This run uses the IHP SG13G2 PDK with a modified .lib file. The gates' delay, capacitance and power values were changed, so the results differ from those of the original IHP SG13G2. The other PDK files (.lef, .gds, wire RC) are unchanged.

<file path="src/rtl/parking_lot_multi_gate.sv">
// Multi-gate parking lot occupancy tracker: per-gate 2-flop sensor sync and direction FSM, merged into a saturating counter.
// Define PARKING_DEBOUNCE_EN to insert a DEB_CYCLES debounce stage after each synchroniser.
module parking_lot_multi_gate #(
    parameter int NUM_GATES  = 2,
    parameter int CAPACITY   = 25,
    parameter int CNT_W      = $clog2(CAPACITY + 1),
    parameter int DEB_CYCLES = 4
) (
    input  logic                 clk,
    input  logic                 reset,
    input  logic [NUM_GATES-1:0] outer,
    input  logic [NUM_GATES-1:0] inner,
    output logic [CNT_W-1:0]     count,
    output logic                 full,
    output logic                 empty,
    output logic [NUM_GATES-1:0] enter_pulse,
    output logic [NUM_GATES-1:0] exit_pulse,
    output logic                 clamp_err
);

    localparam int SUM_W = CNT_W + 4;
    localparam logic signed [SUM_W-1:0] CAP_S = SUM_W'(CAPACITY);

    typedef enum logic [2:0] {
        IDLE,
        E1,
        E2,
        E3,
        X1,
        X2,
        X3,
        BAD
    } state_t;

    logic [NUM_GATES-1:0] outer_m, inner_m;
    logic [NUM_GATES-1:0] outer_s, inner_s;
    logic [NUM_GATES-1:0] outer_f, inner_f;
    state_t               state [NUM_GATES];

    always_ff @(posedge clk or negedge reset) begin
        if (!reset) begin
            outer_m <= '0;
            inner_m <= '0;
            outer_s <= '0;
            inner_s <= '0;
        end else begin
            outer_m <= outer;
            inner_m <= inner;
            outer_s <= outer_m;
            inner_s <= inner_m;
        end
    end

`ifdef PARKING_DEBOUNCE_EN
    localparam int DW = (DEB_CYCLES > 1) ? $clog2(DEB_CYCLES) : 1;

    logic [DW-1:0] outer_cnt [NUM_GATES];
    logic [DW-1:0] inner_cnt [NUM_GATES];

    // A filtered bit follows the synchronised bit only after DEB_CYCLES consecutive disagreeing cycles.
    always_ff @(posedge clk or negedge reset) begin
        if (!reset) begin
            outer_f <= '0;
            inner_f <= '0;
            for (int unsigned g = 0; g < NUM_GATES; g++) begin
                outer_cnt[g] <= '0;
                inner_cnt[g] <= '0;
            end
        end else begin
            for (int unsigned g = 0; g < NUM_GATES; g++) begin
                if (outer_s[g] != outer_f[g]) begin
                    if (outer_cnt[g] == DW'(DEB_CYCLES - 1)) begin
                        outer_f[g]   <= outer_s[g];
                        outer_cnt[g] <= '0;
                    end else begin
                        outer_cnt[g] <= outer_cnt[g] + 1'b1;
                    end
                end else begin
                    outer_cnt[g] <= '0;
                end

                if (inner_s[g] != inner_f[g]) begin
                    if (inner_cnt[g] == DW'(DEB_CYCLES - 1)) begin
                        inner_f[g]   <= inner_s[g];
                        inner_cnt[g] <= '0;
                    end else begin
                        inner_cnt[g] <= inner_cnt[g] + 1'b1;
                    end
                end else begin
                    inner_cnt[g] <= '0;
                end
            end
        end
    end
`else
    assign outer_f = outer_s;
    assign inner_f = inner_s;
`endif

    // s = {outer, inner}; exit states mirror entry states with the sensor roles swapped.
    function automatic state_t next_state(input state_t cur, input logic [1:0] s);
        next_state = cur;
        case (cur)
            IDLE: case (s)
                2'b10: next_state = E1;
                2'b01: next_state = X1;
                2'b11: next_state = BAD;
                default: next_state = IDLE;
            endcase
            E1: case (s)
                2'b11: next_state = E2;
                2'b00: next_state = IDLE;
                default: next_state = E1;
            endcase
            E2: case (s)
                2'b01: next_state = E3;
                2'b10: next_state = E1;
                2'b00: next_state = BAD;
                default: next_state = E2;
            endcase
            E3: case (s)
                2'b00: next_state = IDLE;
                2'b11: next_state = E2;
                2'b10: next_state = BAD;
                default: next_state = E3;
            endcase
            X1: case (s)
                2'b11: next_state = X2;
                2'b00: next_state = IDLE;
                default: next_state = X1;
            endcase
            X2: case (s)
                2'b10: next_state = X3;
                2'b01: next_state = X1;
                2'b00: next_state = BAD;
                default: next_state = X2;
            endcase
            X3: case (s)
                2'b00: next_state = IDLE;
                2'b11: next_state = X2;
                2'b01: next_state = BAD;
                default: next_state = X3;
            endcase
            BAD: next_state = (s == 2'b00) ? IDLE : BAD;
            default: next_state = IDLE;
        endcase
    endfunction

    always_ff @(posedge clk or negedge reset) begin
        if (!reset) begin
            enter_pulse <= '0;
            exit_pulse  <= '0;
            for (int unsigned g = 0; g < NUM_GATES; g++) begin
                state[g] <= IDLE;
            end
        end else begin
            for (int unsigned g = 0; g < NUM_GATES; g++) begin
                state[g]       <= next_state(state[g], {outer_f[g], inner_f[g]});
                enter_pulse[g] <= (state[g] == E3) && ({outer_f[g], inner_f[g]} == 2'b00);
                exit_pulse[g]  <= (state[g] == X3) && ({outer_f[g], inner_f[g]} == 2'b00);
            end
        end
    end

    function automatic logic [3:0] popcount(input logic [NUM_GATES-1:0] v);
        popcount = '0;
        for (int unsigned i = 0; i < NUM_GATES; i++) begin
            popcount = popcount + 4'(v[i]);
        end
    endfunction

    logic signed [SUM_W-1:0] sum;
    logic [CNT_W-1:0]        next_count;
    logic                    clamp_hit;

    always_comb begin
        sum        = SUM_W'(count) + SUM_W'(popcount(enter_pulse)) - SUM_W'(popcount(exit_pulse));
        next_count = count;
        clamp_hit  = 1'b0;
        if (sum < 0) begin
            next_count = '0;
            clamp_hit  = 1'b1;
        end else if (sum > CAP_S) begin
            next_count = CNT_W'(CAPACITY);
            clamp_hit  = 1'b1;
        end else begin
            next_count = sum[CNT_W-1:0];
        end
    end

    always_ff @(posedge clk or negedge reset) begin
        if (!reset) begin
            count     <= '0;
            clamp_err <= 1'b0;
        end else begin
            count <= next_count;
            if (clamp_hit) begin
                clamp_err <= 1'b1;
            end
        end
    end

    assign full  = (count == CNT_W'(CAPACITY));
    assign empty = (count == '0);

endmodule

</file>
<file path="config.mk">
export PLATFORM = ihp-sg13g2
export DESIGN_NAME = parking_lot_multi_gate
export DESIGN_NICKNAME = d
export VERILOG_FILES = /design/src/rtl/parking_lot_multi_gate.sv
export SDC_FILE = /design/constraint.sdc
export NUM_CORES = 1
export LEC_CHECK = 0
export BUFFER_PORTS_ARGS = -buffer_cell sg13g2_buf_4
export CAP_MARGIN = 20
export CORE_MARGIN = 20
export CORE_UTILIZATION = 50
export CTS_BUF_LIST = sg13g2_buf_4
export DETAILED_ROUTE_END_ITERATION = 8
export GPL_TIMING_DRIVEN = 1
export LIB_FILES = /design/modified/sg13g2_stdcell_typ_1p20V_25C.lib
export PLACE_DENSITY = 0.71
export SYNTH_ARGS = -nofsm -noshare
export SYNTH_HDL_FRONTEND = slang
export SYNTH_SLANG_ARGS = --single-unit
export TNS_END_PERCENT = 50
</file>
<file path="constraint.sdc">
create_clock -name clk -period 1.4 [get_ports clk]
set_input_delay 0.28 -clock clk [delete_from_list [all_inputs] [get_ports clk]]
set_output_delay 0.28 -clock clk [all_outputs]
set_load 0.02 [all_outputs]
</file>
<file path="ihp-sg13g2_excerpts/config.mk">
# From ihp-sg13g2/config.mk (excerpt)
# A value set with ?= is a default, which the design's own settings replace.
export DONT_USE_CELLS += \
sg13g2_lgcp_1 \
sg13g2_sighold \
sg13g2_slgcp_1 \
sg13g2_dfrbp_2
export CORE_MARGIN ?= 17.5
export PLACE_DENSITY ?= 0.65
export MIN_ROUTING_LAYER    ?= Metal2
export MAX_ROUTING_LAYER    ?= Metal5
</file>
<file path="ihp-sg13g2_excerpts/tech.lef">
# From ihp-sg13g2/lef/sg13g2_tech.lef (excerpt)
LAYER Metal1
  TYPE ROUTING ;
  DIRECTION HORIZONTAL ;
  PITCH 0.42 ;
  WIDTH 0.16 ;
END Metal1
LAYER Metal2
  TYPE ROUTING ;
  DIRECTION VERTICAL ;
  PITCH 0.48 ;
  WIDTH 0.20 ;
END Metal2
LAYER Metal3
  TYPE ROUTING ;
  DIRECTION HORIZONTAL ;
  PITCH 0.42 ;
  WIDTH 0.20 ;
END Metal3
LAYER Metal4
  TYPE ROUTING ;
  DIRECTION VERTICAL ;
  PITCH 0.48 ;
  WIDTH 0.20 ;
END Metal4
LAYER Metal5
  TYPE ROUTING ;
  DIRECTION HORIZONTAL ;
  PITCH 0.42 ;
  WIDTH 0.20 ;
END Metal5
# From ihp-sg13g2/lef/sg13g2_stdcell.lef (excerpt)
SITE CoreSite
  CLASS CORE ;
  SIZE 0.48 BY 3.78 ;
END CoreSite
</file>
<file path="ihp-sg13g2_excerpts/setRC.tcl">
# From ihp-sg13g2/setRC.tcl (excerpt)
# kohm/um and pF/um, for estimates until the routed wires are extracted.
set_layer_rc -layer Metal2 -resistance 2.53519E-03 -capacitance 1.69121E-04
set_layer_rc -layer Metal3 -resistance 1.54329E-03 -capacitance 1.82832E-04
set_layer_rc -layer Metal4 -resistance 6.31424E-04 -capacitance 1.66454E-04
set_layer_rc -layer Metal5 -resistance 6.84051E-04 -capacitance 8.57431E-05
set_wire_rc -signal -resistance 2.07259E-03 -capacitance 1.73072E-04
set_wire_rc -clock -resistance 2.48603E-03 -capacitance 1.44812E-04
</file>
<file path="ihp-sg13g2_excerpts/modified/cells.lib">
/* modified .lib (not the original values) */
/* An excerpt, not the whole library; the values are the modified ones that the flow read. Cells:
   for some kinds of gate, the type with the most total area after synthesis (run 1). It also covers
   part of the worst setup path after layout (run 1). Some of that path's arcs have their delay
   table, with only the index points near the path's slews and loads. Of an arc's conditions, only
   those that set its delay on the path are kept. Further tables are examples, with their first few
   index points only. Other cells, attributes and tables are omitted. */
/* /design/modified/sg13g2_stdcell_typ_1p20V_25C.lib (modified) */
library (sg13g2_stdcell_typ_1p20V_25C) {
  delay_model : table_lookup;
  capacitive_load_unit (1,pf);
  leakage_power_unit : "1pW";
  time_unit : "1ns";
  voltage_unit : "1V";
  input_threshold_pct_fall : 50;
  input_threshold_pct_rise : 50;
  nom_voltage : 1.2;
  output_threshold_pct_fall : 50;
  output_threshold_pct_rise : 50;
  slew_lower_threshold_pct_fall : 20;
  slew_lower_threshold_pct_rise : 20;
  slew_upper_threshold_pct_fall : 80;
  slew_upper_threshold_pct_rise : 80;
  power_lut_template (POWER_7x7ds1) {
    variable_1 : input_transition_time;
    variable_2 : total_output_net_capacitance;
  }
  lu_table_template (TIMING_DELAY_7x7ds1) {
    variable_1 : input_net_transition;
    variable_2 : total_output_net_capacitance;
  }
  power_lut_template (passive_POWER_7x1ds1) {
    variable_1 : input_transition_time;
  }
  cell (sg13g2_a21o_1) {
    area : 12.7008;
    pin (X) {
      direction : "output";
      function : "((A1*A2)+B1)";
      timing () {
        related_pin : "A1";
        timing_sense : positive_unate;
        timing_type : combinational;
        when : "!B1";
        cell_rise (TIMING_DELAY_7x7ds1) {
          index_1 ("0.0966, 0.174");
          index_2 ("0.001, 0.0234");
          values ( \
            "0.160967, 0.258693", \
            "0.196052, 0.295328" \
          );
        }
      }
    }
    pin (A1) {
      direction : "input";
      capacitance : 0.00315239;
      rise_capacitance : 0.00314358;
      fall_capacitance : 0.00316122;
    }
    pin (A2) {
      direction : "input";
      capacitance : 0.00325651;
      rise_capacitance : 0.00330761;
      fall_capacitance : 0.0032054;
    }
    pin (B1) {
      direction : "input";
      capacitance : 0.00305269;
      rise_capacitance : 0.00312731;
      fall_capacitance : 0.00297808;
    }
  }
  cell (sg13g2_a21oi_1) {
    area : 9.072;
    cell_leakage_power : 169.426;
    pin (Y) {
      direction : "output";
      function : "!((A1*A2)+B1)";
    }
    pin (A1) {
      direction : "input";
      capacitance : 0.00349615;
      rise_capacitance : 0.00346367;
      fall_capacitance : 0.00352863;
    }
    pin (A2) {
      direction : "input";
      capacitance : 0.00353741;
      rise_capacitance : 0.00359115;
      fall_capacitance : 0.00348367;
    }
    pin (B1) {
      direction : "input";
      capacitance : 0.00333882;
      rise_capacitance : 0.00342061;
      fall_capacitance : 0.00325704;
    }
  }
  cell (sg13g2_and2_1) {
    area : 9.072;
    cell_leakage_power : 253.202;
    pin (X) {
      direction : "output";
      function : "(A*B)";
    }
    pin (A) {
      direction : "input";
      capacitance : 0.00315277;
      rise_capacitance : 0.00315502;
      fall_capacitance : 0.00315052;
    }
    pin (B) {
      direction : "input";
      capacitance : 0.00314479;
      rise_capacitance : 0.00321098;
      fall_capacitance : 0.0030786;
    }
  }
  cell (sg13g2_and2_2) {
    area : 10.8864;
    pin (X) {
      direction : "output";
      function : "(A*B)";
      timing () {
        related_pin : "B";
        timing_sense : positive_unate;
        timing_type : combinational;
        cell_rise (TIMING_DELAY_7x7ds1) {
          index_1 ("0.0186, 0.0966, 0.174");
          index_2 ("0.001, 0.0468, 0.078");
          values ( \
            "0.123526, 0.234832, 0.297792", \
            "0.17158, 0.283895, 0.346932", \
            "0.206789, 0.321614, 0.384723" \
          );
        }
      }
    }
    pin (A) {
      direction : "input";
      capacitance : 0.00314791;
      rise_capacitance : 0.00315287;
      fall_capacitance : 0.00314294;
    }
    pin (B) {
      direction : "input";
      capacitance : 0.00316599;
      rise_capacitance : 0.00323815;
      fall_capacitance : 0.00309384;
    }
  }
  cell (sg13g2_buf_1) {
    area : 7.2576;
    pin (X) {
      direction : "output";
      function : "A";
      timing () {
        related_pin : "A";
        timing_sense : positive_unate;
        timing_type : combinational;
        cell_rise (TIMING_DELAY_7x7ds1) {
          index_1 ("0.0186, 0.0966, 0.174");
          index_2 ("0.0234, 0.039, 0.0648");
          values ( \
            "0.0957114, 0.13188, 0.19158", \
            "0.123859, 0.160086, 0.219693", \
            "0.141747, 0.177905, 0.237612" \
          );
        }
      }
    }
    pin (A) {
      direction : "input";
      capacitance : 0.00196915;
      rise_capacitance : 0.00199468;
      fall_capacitance : 0.00194362;
    }
  }
  cell (sg13g2_buf_16) {
    area : 45.36;
    cell_leakage_power : 1884.13;
    pin (X) {
      direction : "output";
      function : "A";
    }
    pin (A) {
      direction : "input";
      capacitance : 0.0148334;
      rise_capacitance : 0.0150821;
      fall_capacitance : 0.0145847;
    }
  }
  cell (sg13g2_dfrbpq_1) {
    area : 48.9888;
    cell_leakage_power : 980.191;
    pin (Q) {
      direction : "output";
      function : "IQ";
      timing () {
        related_pin : "CLK";
        timing_sense : non_unate;
        timing_type : rising_edge;
        cell_rise (TIMING_DELAY_7x7ds1) {
          index_1 ("0.0186, 0.0966");
          index_2 ("0.001, 0.0234");
          values ( \
            "0.146933, 0.208263", \
            "0.18225, 0.24412" \
          );
        }
      }
    }
    pin (CLK) {
      direction : "input";
      capacitance : 0.00321283;
      rise_capacitance : 0.00344445;
      fall_capacitance : 0.00294261;
      internal_power () {
        rise_power (passive_POWER_7x1ds1) {
          index_1 ("0.0186, 0.0966, 0.174");
          values ( \
            "0.00762229, 0.00735574, 0.00737396" \
          );
        }
      }
    }
    pin (D) {
      direction : "input";
      capacitance : 0.00164676;
      rise_capacitance : 0.00163505;
      fall_capacitance : 0.00165848;
    }
    pin (RESET_B) {
      direction : "input";
      capacitance : 0.00590053;
      rise_capacitance : 0.00591204;
      fall_capacitance : 0.00589092;
    }
    ff (IQ,IQN) {
      clear : "RESET_B'";
      clocked_on : "CLK";
      next_state : "D";
    }
  }
  cell (sg13g2_inv_1) {
    area : 5.4432;
    cell_leakage_power : 72.4537;
    pin (Y) {
      direction : "output";
      function : "!(A)";
      timing () {
        related_pin : "A";
        timing_sense : negative_unate;
        timing_type : combinational;
        cell_rise (TIMING_DELAY_7x7ds1) {
          index_1 ("0.0186, 0.0966, 0.174");
          index_2 ("0.001, 0.0234, 0.039");
          values ( \
            "0.0222099, 0.0916887, 0.138388", \
            "0.0430201, 0.137569, 0.186129", \
            "0.053416, 0.173912, 0.228136" \
          );
        }
      }
    }
    pin (A) {
      direction : "input";
      capacitance : 0.00266673;
      rise_capacitance : 0.00271486;
      fall_capacitance : 0.00261861;
    }
  }
  cell (sg13g2_mux2_1) {
    area : 18.144;
    cell_leakage_power : 266.046;
    pin (X) {
      direction : "output";
      function : "(!S*A0)+(S*A1)";
      timing () {
        related_pin : "A0";
        timing_sense : positive_unate;
        timing_type : combinational;
        cell_rise (TIMING_DELAY_7x7ds1) {
          index_1 ("0.0186, 0.0966");
          index_2 ("0.001, 0.0234, 0.039");
          values ( \
            "0.0668757, 0.126655, 0.16423", \
            "0.0969375, 0.156998, 0.194655" \
          );
        }
      }
    }
    pin (A0) {
      direction : "input";
      capacitance : 0.00311422;
      rise_capacitance : 0.00316177;
      fall_capacitance : 0.00306665;
    }
    pin (A1) {
      direction : "input";
      capacitance : 0.00323076;
      rise_capacitance : 0.00327813;
      fall_capacitance : 0.0031834;
    }
    pin (S) {
      direction : "input";
      capacitance : 0.00565635;
      rise_capacitance : 0.00570818;
      fall_capacitance : 0.00560451;
    }
  }
  cell (sg13g2_nand2_1) {
    area : 7.2576;
    cell_leakage_power : 83.683;
    pin (Y) {
      direction : "output";
      function : "!(A*B)";
      timing () {
        related_pin : "A";
        timing_sense : negative_unate;
        timing_type : combinational;
        cell_fall (TIMING_DELAY_7x7ds1) {
          index_1 ("0.0186, 0.0966, 0.174, 0.3294");
          index_2 ("0.001, 0.0234");
          values ( \
            "0.0331642, 0.136556", \
            "0.0582243, 0.182159", \
            "0.07235, 0.221318", \
            "0.0916674, 0.282871" \
          );
        }
      }
    }
    pin (A) {
      direction : "input";
      capacitance : 0.00331882;
      rise_capacitance : 0.00336679;
      fall_capacitance : 0.00327085;
    }
    pin (B) {
      direction : "input";
      capacitance : 0.00342484;
      rise_capacitance : 0.00356043;
      fall_capacitance : 0.00328923;
    }
  }
  cell (sg13g2_nor2_1) {
    area : 7.2576;
    cell_leakage_power : 102.825;
    pin (Y) {
      direction : "output";
      function : "!(A+B)";
      timing () {
        related_pin : "A";
        timing_sense : negative_unate;
        timing_type : combinational;
        cell_rise (TIMING_DELAY_7x7ds1) {
          index_1 ("0.0186, 0.0966");
          index_2 ("0.001, 0.0234, 0.039");
          values ( \
            "0.0352362, 0.14525, 0.220665", \
            "0.0551129, 0.171394, 0.247062" \
          );
        }
      }
      internal_power () {
        related_pin : "B";
        rise_power (POWER_7x7ds1) {
          index_1 ("0.0186, 0.0966");
          index_2 ("0.001, 0.0234");
          values ( \
            "0.00276967, 0.00328771", \
            "0.00266624, 0.00297364" \
          );
        }
      }
    }
    pin (A) {
      direction : "input";
      capacitance : 0.00258458;
      rise_capacitance : 0.00256035;
      fall_capacitance : 0.0026088;
    }
    pin (B) {
      direction : "input";
      capacitance : 0.0024812;
      rise_capacitance : 0.00254385;
      fall_capacitance : 0.00241854;
    }
  }
  cell (sg13g2_o21ai_1) {
    area : 9.072;
    cell_leakage_power : 119.042;
    pin (Y) {
      direction : "output";
      function : "!((A1+A2)*B1)";
      timing () {
        related_pin : "A1";
        timing_sense : negative_unate;
        timing_type : combinational;
        cell_rise (TIMING_DELAY_7x7ds1) {
          index_1 ("0.0186, 0.0966");
          index_2 ("0.001, 0.0234");
          values ( \
            "0.0935781, 0.313078", \
            "0.133488, 0.358445" \
          );
        }
      }
      internal_power () {
        related_pin : "B1";
        rise_power (POWER_7x7ds1) {
          index_1 ("0.0186, 0.0966");
          index_2 ("0.001, 0.0234");
          values ( \
            "0.00167436, 0.0021821", \
            "0.00152273, 0.00194875" \
          );
        }
      }
    }
    pin (A1) {
      direction : "input";
      capacitance : 0.00310183;
      rise_capacitance : 0.00318705;
      fall_capacitance : 0.00301661;
    }
    pin (A2) {
      direction : "input";
      capacitance : 0.00307335;
      rise_capacitance : 0.00324534;
      fall_capacitance : 0.00290137;
    }
    pin (B1) {
      direction : "input";
      capacitance : 0.00295286;
      rise_capacitance : 0.00303565;
      fall_capacitance : 0.00287007;
    }
  }
  cell (sg13g2_or2_1) {
    area : 9.072;
    cell_leakage_power : 188.428;
    pin (X) {
      direction : "output";
      function : "(A+B)";
      timing () {
        related_pin : "A";
        timing_sense : positive_unate;
        timing_type : combinational;
        cell_rise (TIMING_DELAY_7x7ds1) {
          index_1 ("0.0186, 0.0966, 0.174");
          index_2 ("0.001, 0.0234, 0.039");
          values ( \
            "0.0450934, 0.0978728, 0.132619", \
            "0.0748243, 0.128022, 0.162811", \
            "0.0939976, 0.147891, 0.182647" \
          );
        }
      }
    }
    pin (A) {
      direction : "input";
      capacitance : 0.00261688;
      rise_capacitance : 0.00260686;
      fall_capacitance : 0.00262688;
    }
    pin (B) {
      direction : "input";
      capacitance : 0.00243495;
      rise_capacitance : 0.0024899;
      fall_capacitance : 0.00237999;
    }
  }
  cell (sg13g2_xnor2_1) {
    area : 14.5152;
    cell_leakage_power : 204.505;
    pin (Y) {
      direction : "output";
      function : "!(A^B)";
      timing () {
        related_pin : "A";
        timing_sense : non_unate;
        timing_type : combinational;
        cell_rise (TIMING_DELAY_7x7ds1) {
          index_1 ("0.0186, 0.0966, 0.174");
          index_2 ("0.001, 0.0234");
          values ( \
            "0.0516763, 0.177094", \
            "0.0778409, 0.207654", \
            "0.0940948, 0.234049" \
          );
        }
      }
    }
    pin (A) {
      direction : "input";
      capacitance : 0.00494718;
      rise_capacitance : 0.00497638;
      fall_capacitance : 0.00491797;
    }
    pin (B) {
      direction : "input";
      capacitance : 0.00447771;
      rise_capacitance : 0.00449646;
      fall_capacitance : 0.00445897;
    }
  }
}
</file>
Results with the modified .lib:
* After elaboration in Yosys (flattened, before gate mapping)
Cells that the tools add are included.
** Operators by class
- Add/sub/neg operators :: 4
- Multiply operators :: 0
- Div/mod/pow operators :: 0
- Magnitude comparators :: 2
- Equal/unequal tests :: 21
- Shift-type cells :: 0
- Multiplexer cells :: 22
- Bitwise gates (word level) :: 0
- Reductions and logical operators :: 9
** Operators with widths (number)
- case mux 3 bit (3 select lines) :: 8
- case mux 3 bit (8 select lines) :: 2
- equality test 3 bit (second input constant) :: 8
- equality test 3 x 2 -> 1 bit (second input constant) :: 4
- case mux 2 bit (3 select lines) :: 2
- case mux 3 bit (2 select lines) :: 2
- two-way mux 5 bit :: 2
- equality test 2 bit (second input constant) :: 4
- case mux 2 bit (2 select lines) :: 2
- > comparator 7 x 6 -> 1 bit (second input constant) :: 1
- < comparator 7 x 1 -> 1 bit (second input constant) :: 1
- subtractor 6 x 2 -> 7 bit :: 1
- adder 5 x 2 -> 6 bit :: 1
- equality test 3 x 1 -> 1 bit (second input constant) :: 2
- logical NOT 3 bit :: 2
- two-way mux 3 bit :: 2
- equality test 5 bit (second input constant) :: 1
- logical NOT 5 bit :: 1
- adder 1 x 1 -> 2 bit :: 2
- equality test 2 x 1 -> 1 bit (second input constant) :: 2
- logical AND 1 bit :: 4
- logical NOT 2 bit :: 2
- two-way mux 1 bit :: 2
** Word-level totals
- Register bits :: 24
- Bits in latches :: 0
- Bits in writable memories :: 0
- ROM bits :: 0
- Input port bits :: 6
- Output and inout port bits :: 12
- Logic and storage cells :: 68
- Memories :: 0

* Depth between registers and ports, before layout
Gate-level depths: netlist (run 1).
- Depth in word-level cells :: 6
- Gate-level depth with buffers :: 6
- Mapped depth without buffers :: 5

* Worst setup path after synthesis (run 1)
No wires, ideal clock.
- Path type :: reg-to-reg
- Start :: register count[0]
- End :: register count[1]
- Setup time :: 0.114 ns
- Arrival :: 1.152 ns
- Required time :: 1.286 ns
- Slack :: 0.134 ns
- Cell stages (with the launch flop) :: 7
- Path buffers :: 1
- Period minus slack after synthesis :: 1.266 ns
- Cell sequence :: dfrbpq_1 > buf_16 > o21ai_1 > nand4_1 > and2_2 > a21o_1 > and4_1
** On the way
- Longest elaborated chain between the ends :: 5
- Elaborated cells on any way between the ends :: 6
- Classes of those cells :: add/sub (2); order compare (2); mux (2)
** Ends and longest elaborated chain
- start, declared :: RTL line 13 : output logic [CNT_W-1:0] count,
- start signal, assigned :: RTL line 196 : count <= next_count;
- adder 5 x 2 -> 6 bit * :: RTL line 177 : sum = SUM_W'(count) + SUM_W'(popcount(enter_pulse)) - SUM_W'(popcount(exit_pulse));
- subtractor 6 x 2 -> 7 bit * :: RTL line 177
- > comparator 7 x 6 -> 1 bit :: RTL line 183 : end else if (sum > CAP_S) begin
- two-way mux 5 bit :: RTL line 183
- two-way mux 5 bit * :: RTL line 180 : if (sum < 0) begin
- named net next_count[1] :: RTL line 173 : logic [CNT_W-1:0] next_count;
The timed path passes the listed nets; every way through them passes the cells marked *.
A chain may end at the register's enable or synchronous reset.

* Worst setup path after layout (run 1)
Same ends and word-level chain as after synthesis.

* Use of the excerpt's cells after synthesis (run 1)
** Instances and area
- dfrbpq_1 :: number 24, total area 1175.7 um2
- o21ai_1 :: number 18, total area 163.3 um2
- nor2_1 :: number 14, total area 101.6 um2
- a21oi_1 :: number 11, total area 99.8 um2
- buf_16 :: number 2, total area 90.7 um2
- xnor2_1 :: number 6, total area 87.1 um2
- nand2_1 :: number 10, total area 72.6 um2
- mux2_1 :: number 3, total area 54.4 um2
- a21o_1 :: number 4, total area 50.8 um2
- buf_1 :: number 7, total area 50.8 um2
- and2_1 :: number 5, total area 45.4 um2
- inv_1 :: number 8, total area 43.5 um2
- or2_1 :: number 4, total area 36.3 um2
- and2_2 :: number 1, total area 10.9 um2
- types not in the excerpt (15) :: number 41, total area 451.6 um2
- total :: number 158, total area 2534.6 um2

* Worst setup path after layout (run 1), arc by arc
Loads are pin plus wire capacitance. Wire resistance can move a delay away from a plain table lookup.
** Launch
- Path type :: reg-to-reg
- Clock arrival at the launching flip-flop :: 0.1532 ns
** Arcs
- dfrbpq_1 :: pins CLK->Q, edge in and out rise->rise, input wire delay 0.0000 ns, input slew 0.0384 ns, load capacitance 0.0153 pF, cell delay 0.1949 ns, output arrival 0.3481 ns
- buf_1 :: pins A->X, edge in and out rise->rise, input wire delay 0.0001 ns, input slew 0.0661 ns, load capacitance 0.0392 pF, cell delay 0.1491 ns, output arrival 0.4973 ns
- nand2_1 :: pins A->Y, edge in and out rise->fall, input wire delay 0.0003 ns, input slew 0.1367 ns, load capacitance 0.0079 pF, cell delay 0.1074 ns, output arrival 0.6051 ns
- nand4_1 :: pins C->Y, edge in and out fall->rise, input wire delay 0.0000 ns, input slew 0.0833 ns, load capacitance 0.0092 pF, cell delay 0.0954 ns, output arrival 0.7005 ns
- and2_2 :: pins B->X, edge in and out rise->rise, input wire delay 0.0001 ns, input slew 0.0828 ns, load capacitance 0.0306 pF, cell delay 0.2353 ns, output arrival 0.9359 ns
- a21o_1 :: pins A1->X, edge in and out rise->rise, input wire delay 0.0003 ns, input slew 0.1152 ns, load capacitance 0.0066 pF, cell delay 0.1938 ns, output arrival 1.1299 ns
- and4_1 :: pins D->X, edge in and out rise->rise, input wire delay 0.0001 ns, input slew 0.0589 ns, load capacitance 0.0031 pF, cell delay 0.2316 ns, output arrival 1.3616 ns
** At the end point
- Arrival :: 1.3617 ns
- Required time :: 1.4378 ns
- Slack :: 0.0762 ns

Results with the modified .lib:
==> impl_metrics.toml, run 1 <==
[run]
max-cap-violations = 0

[floorplan]
placementRows = 18
io_pins = 18
dieArea_mm2 = 0.0124
fp.dieW_um = 111
well_tap_count = 0
die_h_um = 111
core_mm2 = 0.00483
start_util_pct = 52.4

[placement]
port_buffers = 17
gp_congestion = 0.483
placed_area_mm2 = 0.00267
hpwl_um = 3110
dp.cells = 173

[yosys]
synth_area_mm2 = 0.00253
synth_ff_type = "dfrbpq_1"
ys_warn_count = 1
synth-seq-cells = 24
synth_top_area_share_pct = 46.4
synth_nets = 164
synth_cells = 158
synth_cell_types = 29
netlist_top_cells_area = "dfrbpq_1, o21ai_1, nor2_1, a21oi_1, buf_16"
synth.largest_area_cell = "dfrbpq_1"
synth_commonest_cells = "dfrbpq_1, o21ai_1, nor2_1"
ys_seq_area_share_pct = 46.4
synth_most_common_cell = "dfrbpq_1"
synth.avg_cell_area_um2 = 16.0

[worst_hold_path]
hold_class = "reg -> reg"

[route]
wl_per_cell_um = 22.4
vias = 1140
drt-pass1-iter-count = 4
drc_errors = 0
drtIter0Drc = 32
routed_wl_um = 3980
ant_nets = 0
vias_per_cell = 6.40

[grt]
grt_pass1_vias = 1104
grt_pass1_wl_um = 6540
grtUsageTotal_pct = 4.69
grt_antenna_before_repair = 0
grt_max_degree = 9
overflow = 0

[finish]
syn2layout_area_growth_pct = 8.16
final_cells = 178
final_area_mm2 = 0.00274
utilization_pct = 56.7
layout-drive-gt1-share_pct = 14.0
antennaDiodeCount = 0
fin_nets = 186

[clock_tree]
clk_pin_slew_ns = 0.04
ctsHtreeMaxLevel = 2
cts_tree = "built"
post_cts_resized = 0
cts-root-buf = "buf_4"
cts.sinks = 24
cts_buffers = 5
hold_buffers = 0
ctsLongestPathBuffers = 2
cts_setup_buffers = 0
insertion_delay_ns = 0.15

[sta]
hold_viol_final = 0
skew_ns = 0.00284
rsz0062_at_grt = "no"
setup_tns_ns = 0
max_freq_mhz = 755
finalSetupViolations = 0
period_share_pct = 94.6
drv_fanout = 0
worst-slew-pin-transition_ns = 0.191
finalWorstPathRequiredPeriod_ns = 1.32
final_max_slew_viol_count = 0
max-slew-margin-rel_pct = 92.4

[worst_setup_path]
arrival_ns = 1.36
cp_max_fo = 8
startpoint_type = "register"
r2r_setup_slack_ns = 0.08
required_ns = 1.44
cp-end-kind = "register"
crit_type = "reg -> reg"

[power_and_ir_drop]
vdd.ir_drop.worst_uv = 7040
p_leak_nw = 195
p_per_area_mw_per_mm2 = 680

[outcome]
outcome = "finished clean"
flip-flops by register name, indices dropped and copies added (netlist names):
signal	cells
state	6
count	5
clamp_err	1
inner_f	2
enter_pulse	2
inner_m	2
outer_f	2
exit_pulse	2
outer_m	2
cells by family after synthesis:
| group | Yosys count | synth area share (%) |
|---|---|---|
| muxes | 3 | 2.15 |
| AOI/OAI and AO/OA | 42 | 17.0 |
| DFF | 24 | 46.4 |
| and+or+nand+nor | 61 | 21.2 |
| buffers and inverters | 21 | 9.31 |
| xor gates and xnor gates | 7 | 4.01 |
metal layers:
layer	up-vias	track usage [%]	wire length, um
Metal2	492	12.7	2160
Metal4	3	0	183
Metal1	603	-	-
Metal5	-	0	8
Metal3	42	6.86	1630
cell usage in the layout, fill, tap and decap left out:
| master | Yosys | layout |
|---|---|---|
| nor3_1 | 7 | 7 |
| inv_1 | 8 | 8 |
| nand3b_1 | 3 | 3 |
| nor2_1 | 14 | 14 |
| o21ai_1 | 18 | 18 |
| and3_1 | 1 | 1 |
| or2_1 | 4 | 4 |
| a21oi_2 | 1 | 1 |
| a22oi_1 | 4 | 4 |
| a221oi_1 | 4 | 4 |
| a21o_1 | 4 | 4 |
| nand2_1 | 10 | 10 |
| inv_2 | 1 | 1 |
| nand3_1 | 4 | 4 |
| buf_1 | 7 | 10 |
| buf_4 | 3 | 22 |
| nand4_1 | 1 | 1 |
| nand2b_1 | 6 | 6 |
| dfrbpq_1 | 24 | 24 |
| and2_2 | 1 | 1 |
| xor2_1 | 1 | 1 |
| xnor2_1 | 6 | 6 |
| nor4_1 | 2 | 2 |
| nor2b_1 | 2 | 2 |
| a21oi_1 | 11 | 11 |
| and2_1 | 5 | 5 |
| and4_1 | 1 | 1 |
| mux2_1 | 3 | 3 |
worst max-delay path, cell delays in order (launching register included):
cell and delay, ns:
dfrbpq_1 0.19, buf_1 0.15, nand2_1 0.11, nand4_1 0.10, and2_2 0.24, a21o_1 0.19, and4_1 0.23
per-stage QoR:
| stage | hold WS [ns] | worst slack, ns | total power [mW] |
|---|---|---|---|
| final | 0.183 | 0.0762 | 1.86 |
| after CTS | 0.184 | 0.110 | 1.88 |
| after floorplan | 0.173 | 0.134 | 1.44 |
| after global routing | 0.185 | 0.0268 | 1.99 |
| after global placement | 0.173 | 0.179 | 1.57 |
| after detailed placement | 0.175 | 0.125 | 1.60 |
power by group:
part           internal, mW  switching (mW)
clock                 0.128           0.141
sequential            0.785           0.140
combinational         0.293           0.375
cell type report:
type                       instances  area, um^2
sequential                        24        1180
inverter                           9        50.8
fill                             267        2090
multi-input combinational        113        1120
timing repair buffer              27         319
clock buffer                       5        72.6
path summary, 6_finish.rpt:
check,startpoint,to,depth (start not counted)
worst max-delay path,count[0],count[1],6
worst max register to register,count[0],count[1],6
worst min-delay path,inner_m[1],inner_f[1],0
worst min register to register,inner_m[1],inner_f[1],0
max in group asynchronous,reset,state[1],2
min in group asynchronous,reset,inner_f[0],1
Power figures use the tool's default switching activity.
==> run 2: changes to the inputs <==
Clock period 1.4 ns to 1.7 ns, I/O delays scaled along.
Results with the modified .lib:
==> impl_metrics.toml, run 2 (synthesis results as in run 1) <==
[outcome]
outcome = "finished clean"

[grt]
overflow = 0
grt_max_degree = 9
grt_antenna_before_repair = 0
grt_pass1_wl_um = 6430
grtUsageTotal_pct = 4.60
grt_pass1_vias = 1088

[run]
max-cap-violations = 0

[route]
routed-wl-metal4_um = 92
highest_layer = "Metal4"
metal2Wirelength_um = 2110
vias = 1138
dr_wl_metal3_um = 1790
drt-pass1-iter-count = 4
wl_per_cell_um = 22.6
drc_errors = 0
ant_nets = 0
routed_wl_um = 3990
drtIter0Drc = 42
vias_per_cell = 6.43

[worst_setup_path]
required_ns = 1.69
cp-end-kind = "register"
r2r_start = "count[0]"
arrival_ns = 1.32
startpoint_type = "register"
crit_start = "count[0]"
cp_max_fo = 7
crit_type = "reg -> reg"

[clock_tree]
cts_tree = "built"
ctsHtreeMaxLevel = 2
post_cts_resized = 0
cts_buffers = 5
cts-root-buf = "buf_4"
cts_setup_buffers = 0
clk_pin_slew_ns = 0.04
cts.sinks = 24
ctsLongestPathBuffers = 2
insertion_delay_ns = 0.15
hold_buffers = 0

[placement]
place_ws_ns = 0.405
gp_congestion = 0.484
hpwl_um = 3080
port_buffers = 17

[sta]
worst-slew-pin-transition_ns = 0.253
period_share_pct = 78.7
setup_ws_ns = 0.362
final_max_slew_viol_count = 0
setup_tns_ns = 0
skew_ns = 0.00687
finalSetupViolations = 0
hold_slack_ns = 0.176
rsz0062_at_grt = "no"
max_freq_mhz = 747
finalWorstPathRequiredPeriod_ns = 1.34
max-slew-margin-rel_pct = 89.9
hold_viol_final = 0
drv_fanout = 0

[finish]
antennaDiodeCount = 0
fin_nets = 185
layout-drive-gt1-share_pct = 14.1
final_cell_mix = "dfrbpq_1, buf_4, o21ai_1, nor2_1, a21oi_1"
syn2layout_area_growth_pct = 7.87
largestRegisters = "state (6), count (5)"
layout_commonest_cell = "dfrbpq_1"
top_register = "state"
utilization_pct = 56.6
nFillCells = 262
largest_reg_flops = 6

[power_and_ir_drop]
vdd.ir_drop.worst_uv = 3330
p_leak_nw = 197
netSwitchingFraction_pct = 35.6
p_per_area_mw_per_mm2 = 564
pwr-share-comb_pct = 35.4
switchingPower_mw = 0.548
power.total_mw = 1.54
power.share.clock_pct = 14.6
p_int_mw = 0.994
seqPwrFrac_pct = 50.0

[floorplan]
dieArea_mm2 = 0.0124
start_util_pct = 52.4
fp.dieW_um = 111
die_h_um = 111
well_tap_count = 0
io_pins = 18
core_mm2 = 0.00483
placementRows = 18

[worst_hold_path]
hold_class = "reg -> reg"
min-delay-start = "inner_m[0]"
run 2: cell types whose count changed in the layout (fill, tap and decap cells not counted):
cell,delta
buf_1,-1
run 2: routing by layer:
layer,vias to the layer above,global-route usage (%)
Metal3,32,6.80
Metal5,-,0
Metal1,600,-
Metal2,506,12.3
Metal4,0,0
run 2: critical path, stage by stage (launching register included):
cell	delay, ns
dfrbpq_1	0.21
o21ai_1	0.21
nand2_1	0.15
a21oi_2	0.19
o21ai_1	0.17
a221oi_1	0.24
run 2: metrics by stage:
step / cell area [um^2] / cells
global route: 2730 / 177
global placement: 2660 / 172
detailed placement: 2660 / 172
CTS: 2730 / 177
floorplan: 2530 / 158
finish: 2730 / 177
run 2: area by class of cell:
| class | instances | area (um^2) | share of cell area [%] |
|---|---|---|---|
| Multi-Input combinational cell | 113 | 1120 | 41.1 |
| Clock buffer | 5 | 72.6 | 2.65 |
| Sequential cell | 24 | 1180 | 43.0 |
| Inverter | 9 | 50.8 | 1.86 |
| Timing Repair Buffer | 26 | 312 | 11.4 |
run 2: worst paths after layout:
kind / endpoint / slack [ns] / cells past startpoint
min in group asynchronous: count[1] / 0.37 / 1
hold reg to reg: inner_f[0] / 0.18 / 0
setup reg to reg: count[3] / 0.36 / 5
hold / removal: inner_f[0] / 0.18 / 0
setup / recovery: count[3] / 0.36 / 5
max in group asynchronous: inner_f[1] / 0.94 / 3
run 2: power groups by stage:
stage	Combinational (mW)	Clock (mW)	Sequential, mW
after floorplan	0.448	0	0.737
after global placement	0.528	0	0.765
after detailed placement	0.541	0	0.776
after CTS	0.546	0.236	0.768
after global routing	0.597	0.253	0.789
final	0.546	0.225	0.772
==> run 3: changes to the inputs <==
Clock period 1.7 ns to 1.3 ns, I/O delays scaled along.
Results with the modified .lib:
==> impl_metrics.toml, run 3 (synthesis results as in run 1) <==
[outcome]
outcome = "finished clean"

[worst_setup_path]
cp-end-kind = "register"
arrival_ns = 1.25
startpoint_type = "register"
reg2reg_depth = 7
required_ns = 1.34
crit_start = "enter_pulse[1]"
r2r_start = "enter_pulse[1]"
crit_type = "reg -> reg"
cp_max_fo = 4

[clock_tree]
cts_buffers = 5
cts_tree = "built"
ctsHtreeMaxLevel = 2
cts-root-buf = "buf_4"
insertion_delay_ns = 0.16
ctsLongestPathBuffers = 2
cts.sinks = 24
clk_pin_slew_ns = 0.04

[route]
drtIter0Drc = 55
wl_per_cell_um = 22.1
vias_per_cell = 6.61
drc_errors = 0
drt-pass1-iter-count = 4
dr_wl_metal3_um = 1670
ant_nets = 0
metal2Wirelength_um = 2210
vias = 1229
routed-wl-metal4_um = 245
routed_wl_um = 4120

[sta]
drv_fanout = 0
setup_ws_ns = 0.0882
finalSetupViolations = 0
hold_viol_final = 0
max_freq_mhz = 825
skew_ns = 0.00342
finalWorstPathRequiredPeriod_ns = 1.21
final_max_slew_viol_count = 0
worst-slew-pin-transition_ns = 0.197
period_share_pct = 93.2
max-slew-margin-rel_pct = 92.1

[floorplan]
well_tap_count = 0
fp.dieW_um = 111
io_pins = 18
dieArea_mm2 = 0.0124
start_util_pct = 52.4
die_h_um = 111
placementRows = 18
core_mm2 = 0.00483

[worst_hold_path]
min-delay-start = "inner[1]"
hold_class = "in -> reg"
hold_depth = 1

[power_and_ir_drop]
p_per_area_mw_per_mm2 = 722
vdd.ir_drop.worst_uv = 4850
power.total_mw = 2.03
p_leak_nw = 189

[placement]
gp_congestion = 0.484
place_ws_ns = 0.0520
hpwl_um = 3080
placed_area_mm2 = 0.00270
port_buffers = 17

[grt]
grt_util_metal3_pct = 6.75
overflow = 0
grt_pass1_wl_um = 6770
grtUsagemetal2_pct = 13.5
grt_pass1_vias = 1156
grtUsageTotal_pct = 4.84
grt.metal4_usage_pct = 0
globalRoute.busiestLayer = "Metal2"
grt_antenna_before_repair = 0
grt_max_degree = 9

[run]
max-cap-violations = 0

[finish]
antennaDiodeCount = 0
syn2layout_area_growth_pct = 11.0
final_cell_mix = "dfrbpq_1, buf_4, o21ai_1, nor2_1, buf_1"
multi_input_area_mm2 = 0.00113
layout-drive-gt1-share_pct = 16.1
seq_area_mm2 = 0.00118
top_register = "state"
fin_nets = 194
largestRegisters = "state (6), count (5)"
final_area_mm2 = 0.00281
layout_commonest_cell = "dfrbpq_1"
largest_reg_flops = 6
nFillCells = 273
run 3: changes by cell type in the layout (fill, tap and decap cells not counted), sizes merged:
cell / delta
buf: +9
run 3: area by class of cell:
class,instances,share of cell area (%)
Multi-Input combinational cell,113,40.1
Clock buffer,5,2.58
Timing Repair Buffer,35,13.7
Sequential cell,24,41.8
Inverter,9,1.81
run 3: power breakdown:
part / switching, mW / internal [mW]
Combinational: 0.410 / 0.330
Sequential: 0.143 / 0.845
Clock: 0.162 / 0.138
Total: 0.715 / 1.31
run 3: stage by stage:
step	TNS, ns	hold slack [ns]	util, %	std cells
6_report	0	0.180	58.2	186
5_1_grt	-0.00712	0.166	58.2	186
4_1_cts	0	0.176	57.4	182
3_5_place_dp	0	0.175	55.9	177
3_3_place_gp	0	0.174	55.9	177
2_1_floorplan	0	0.173	-	158
run 3: path summary, 6_finish.rpt:
kind                              end  slack [ns]
max                          count[4]        0.09
min                        inner_m[1]        0.18
max reg2reg                  count[4]        0.09
min reg2reg                inner_f[1]        0.18
max in group asynchronous  outer_m[1]        0.69
min in group asynchronous    state[3]        0.30
run 3: critical path, stage by stage (launching register included):
cell and delay [ns]:
dfrbpq_1 0.17, o21ai_1 0.16, nand4_1 0.20, and2_2 0.22, buf_1 0.06, buf_1 0.05
o21ai_1 0.13, o21ai_1 0.10
run 3: repair_timing:
item / CTS / global route
endpoints found under the hold margin: 0 / 0
endpoints found under the setup margin: 0 / 4
setup buffers: 0 / 4
gates resized for setup: 0 / 3
hold buffers: 0 / 0
run 3: per-layer routing:
layer | share of wire [%] | up-vias
Metal1 | - | 622
Metal2 | 54 | 544
Metal3 | 40 | 63
Metal4 | 6.0 | 0
Metal5 | 0 | -
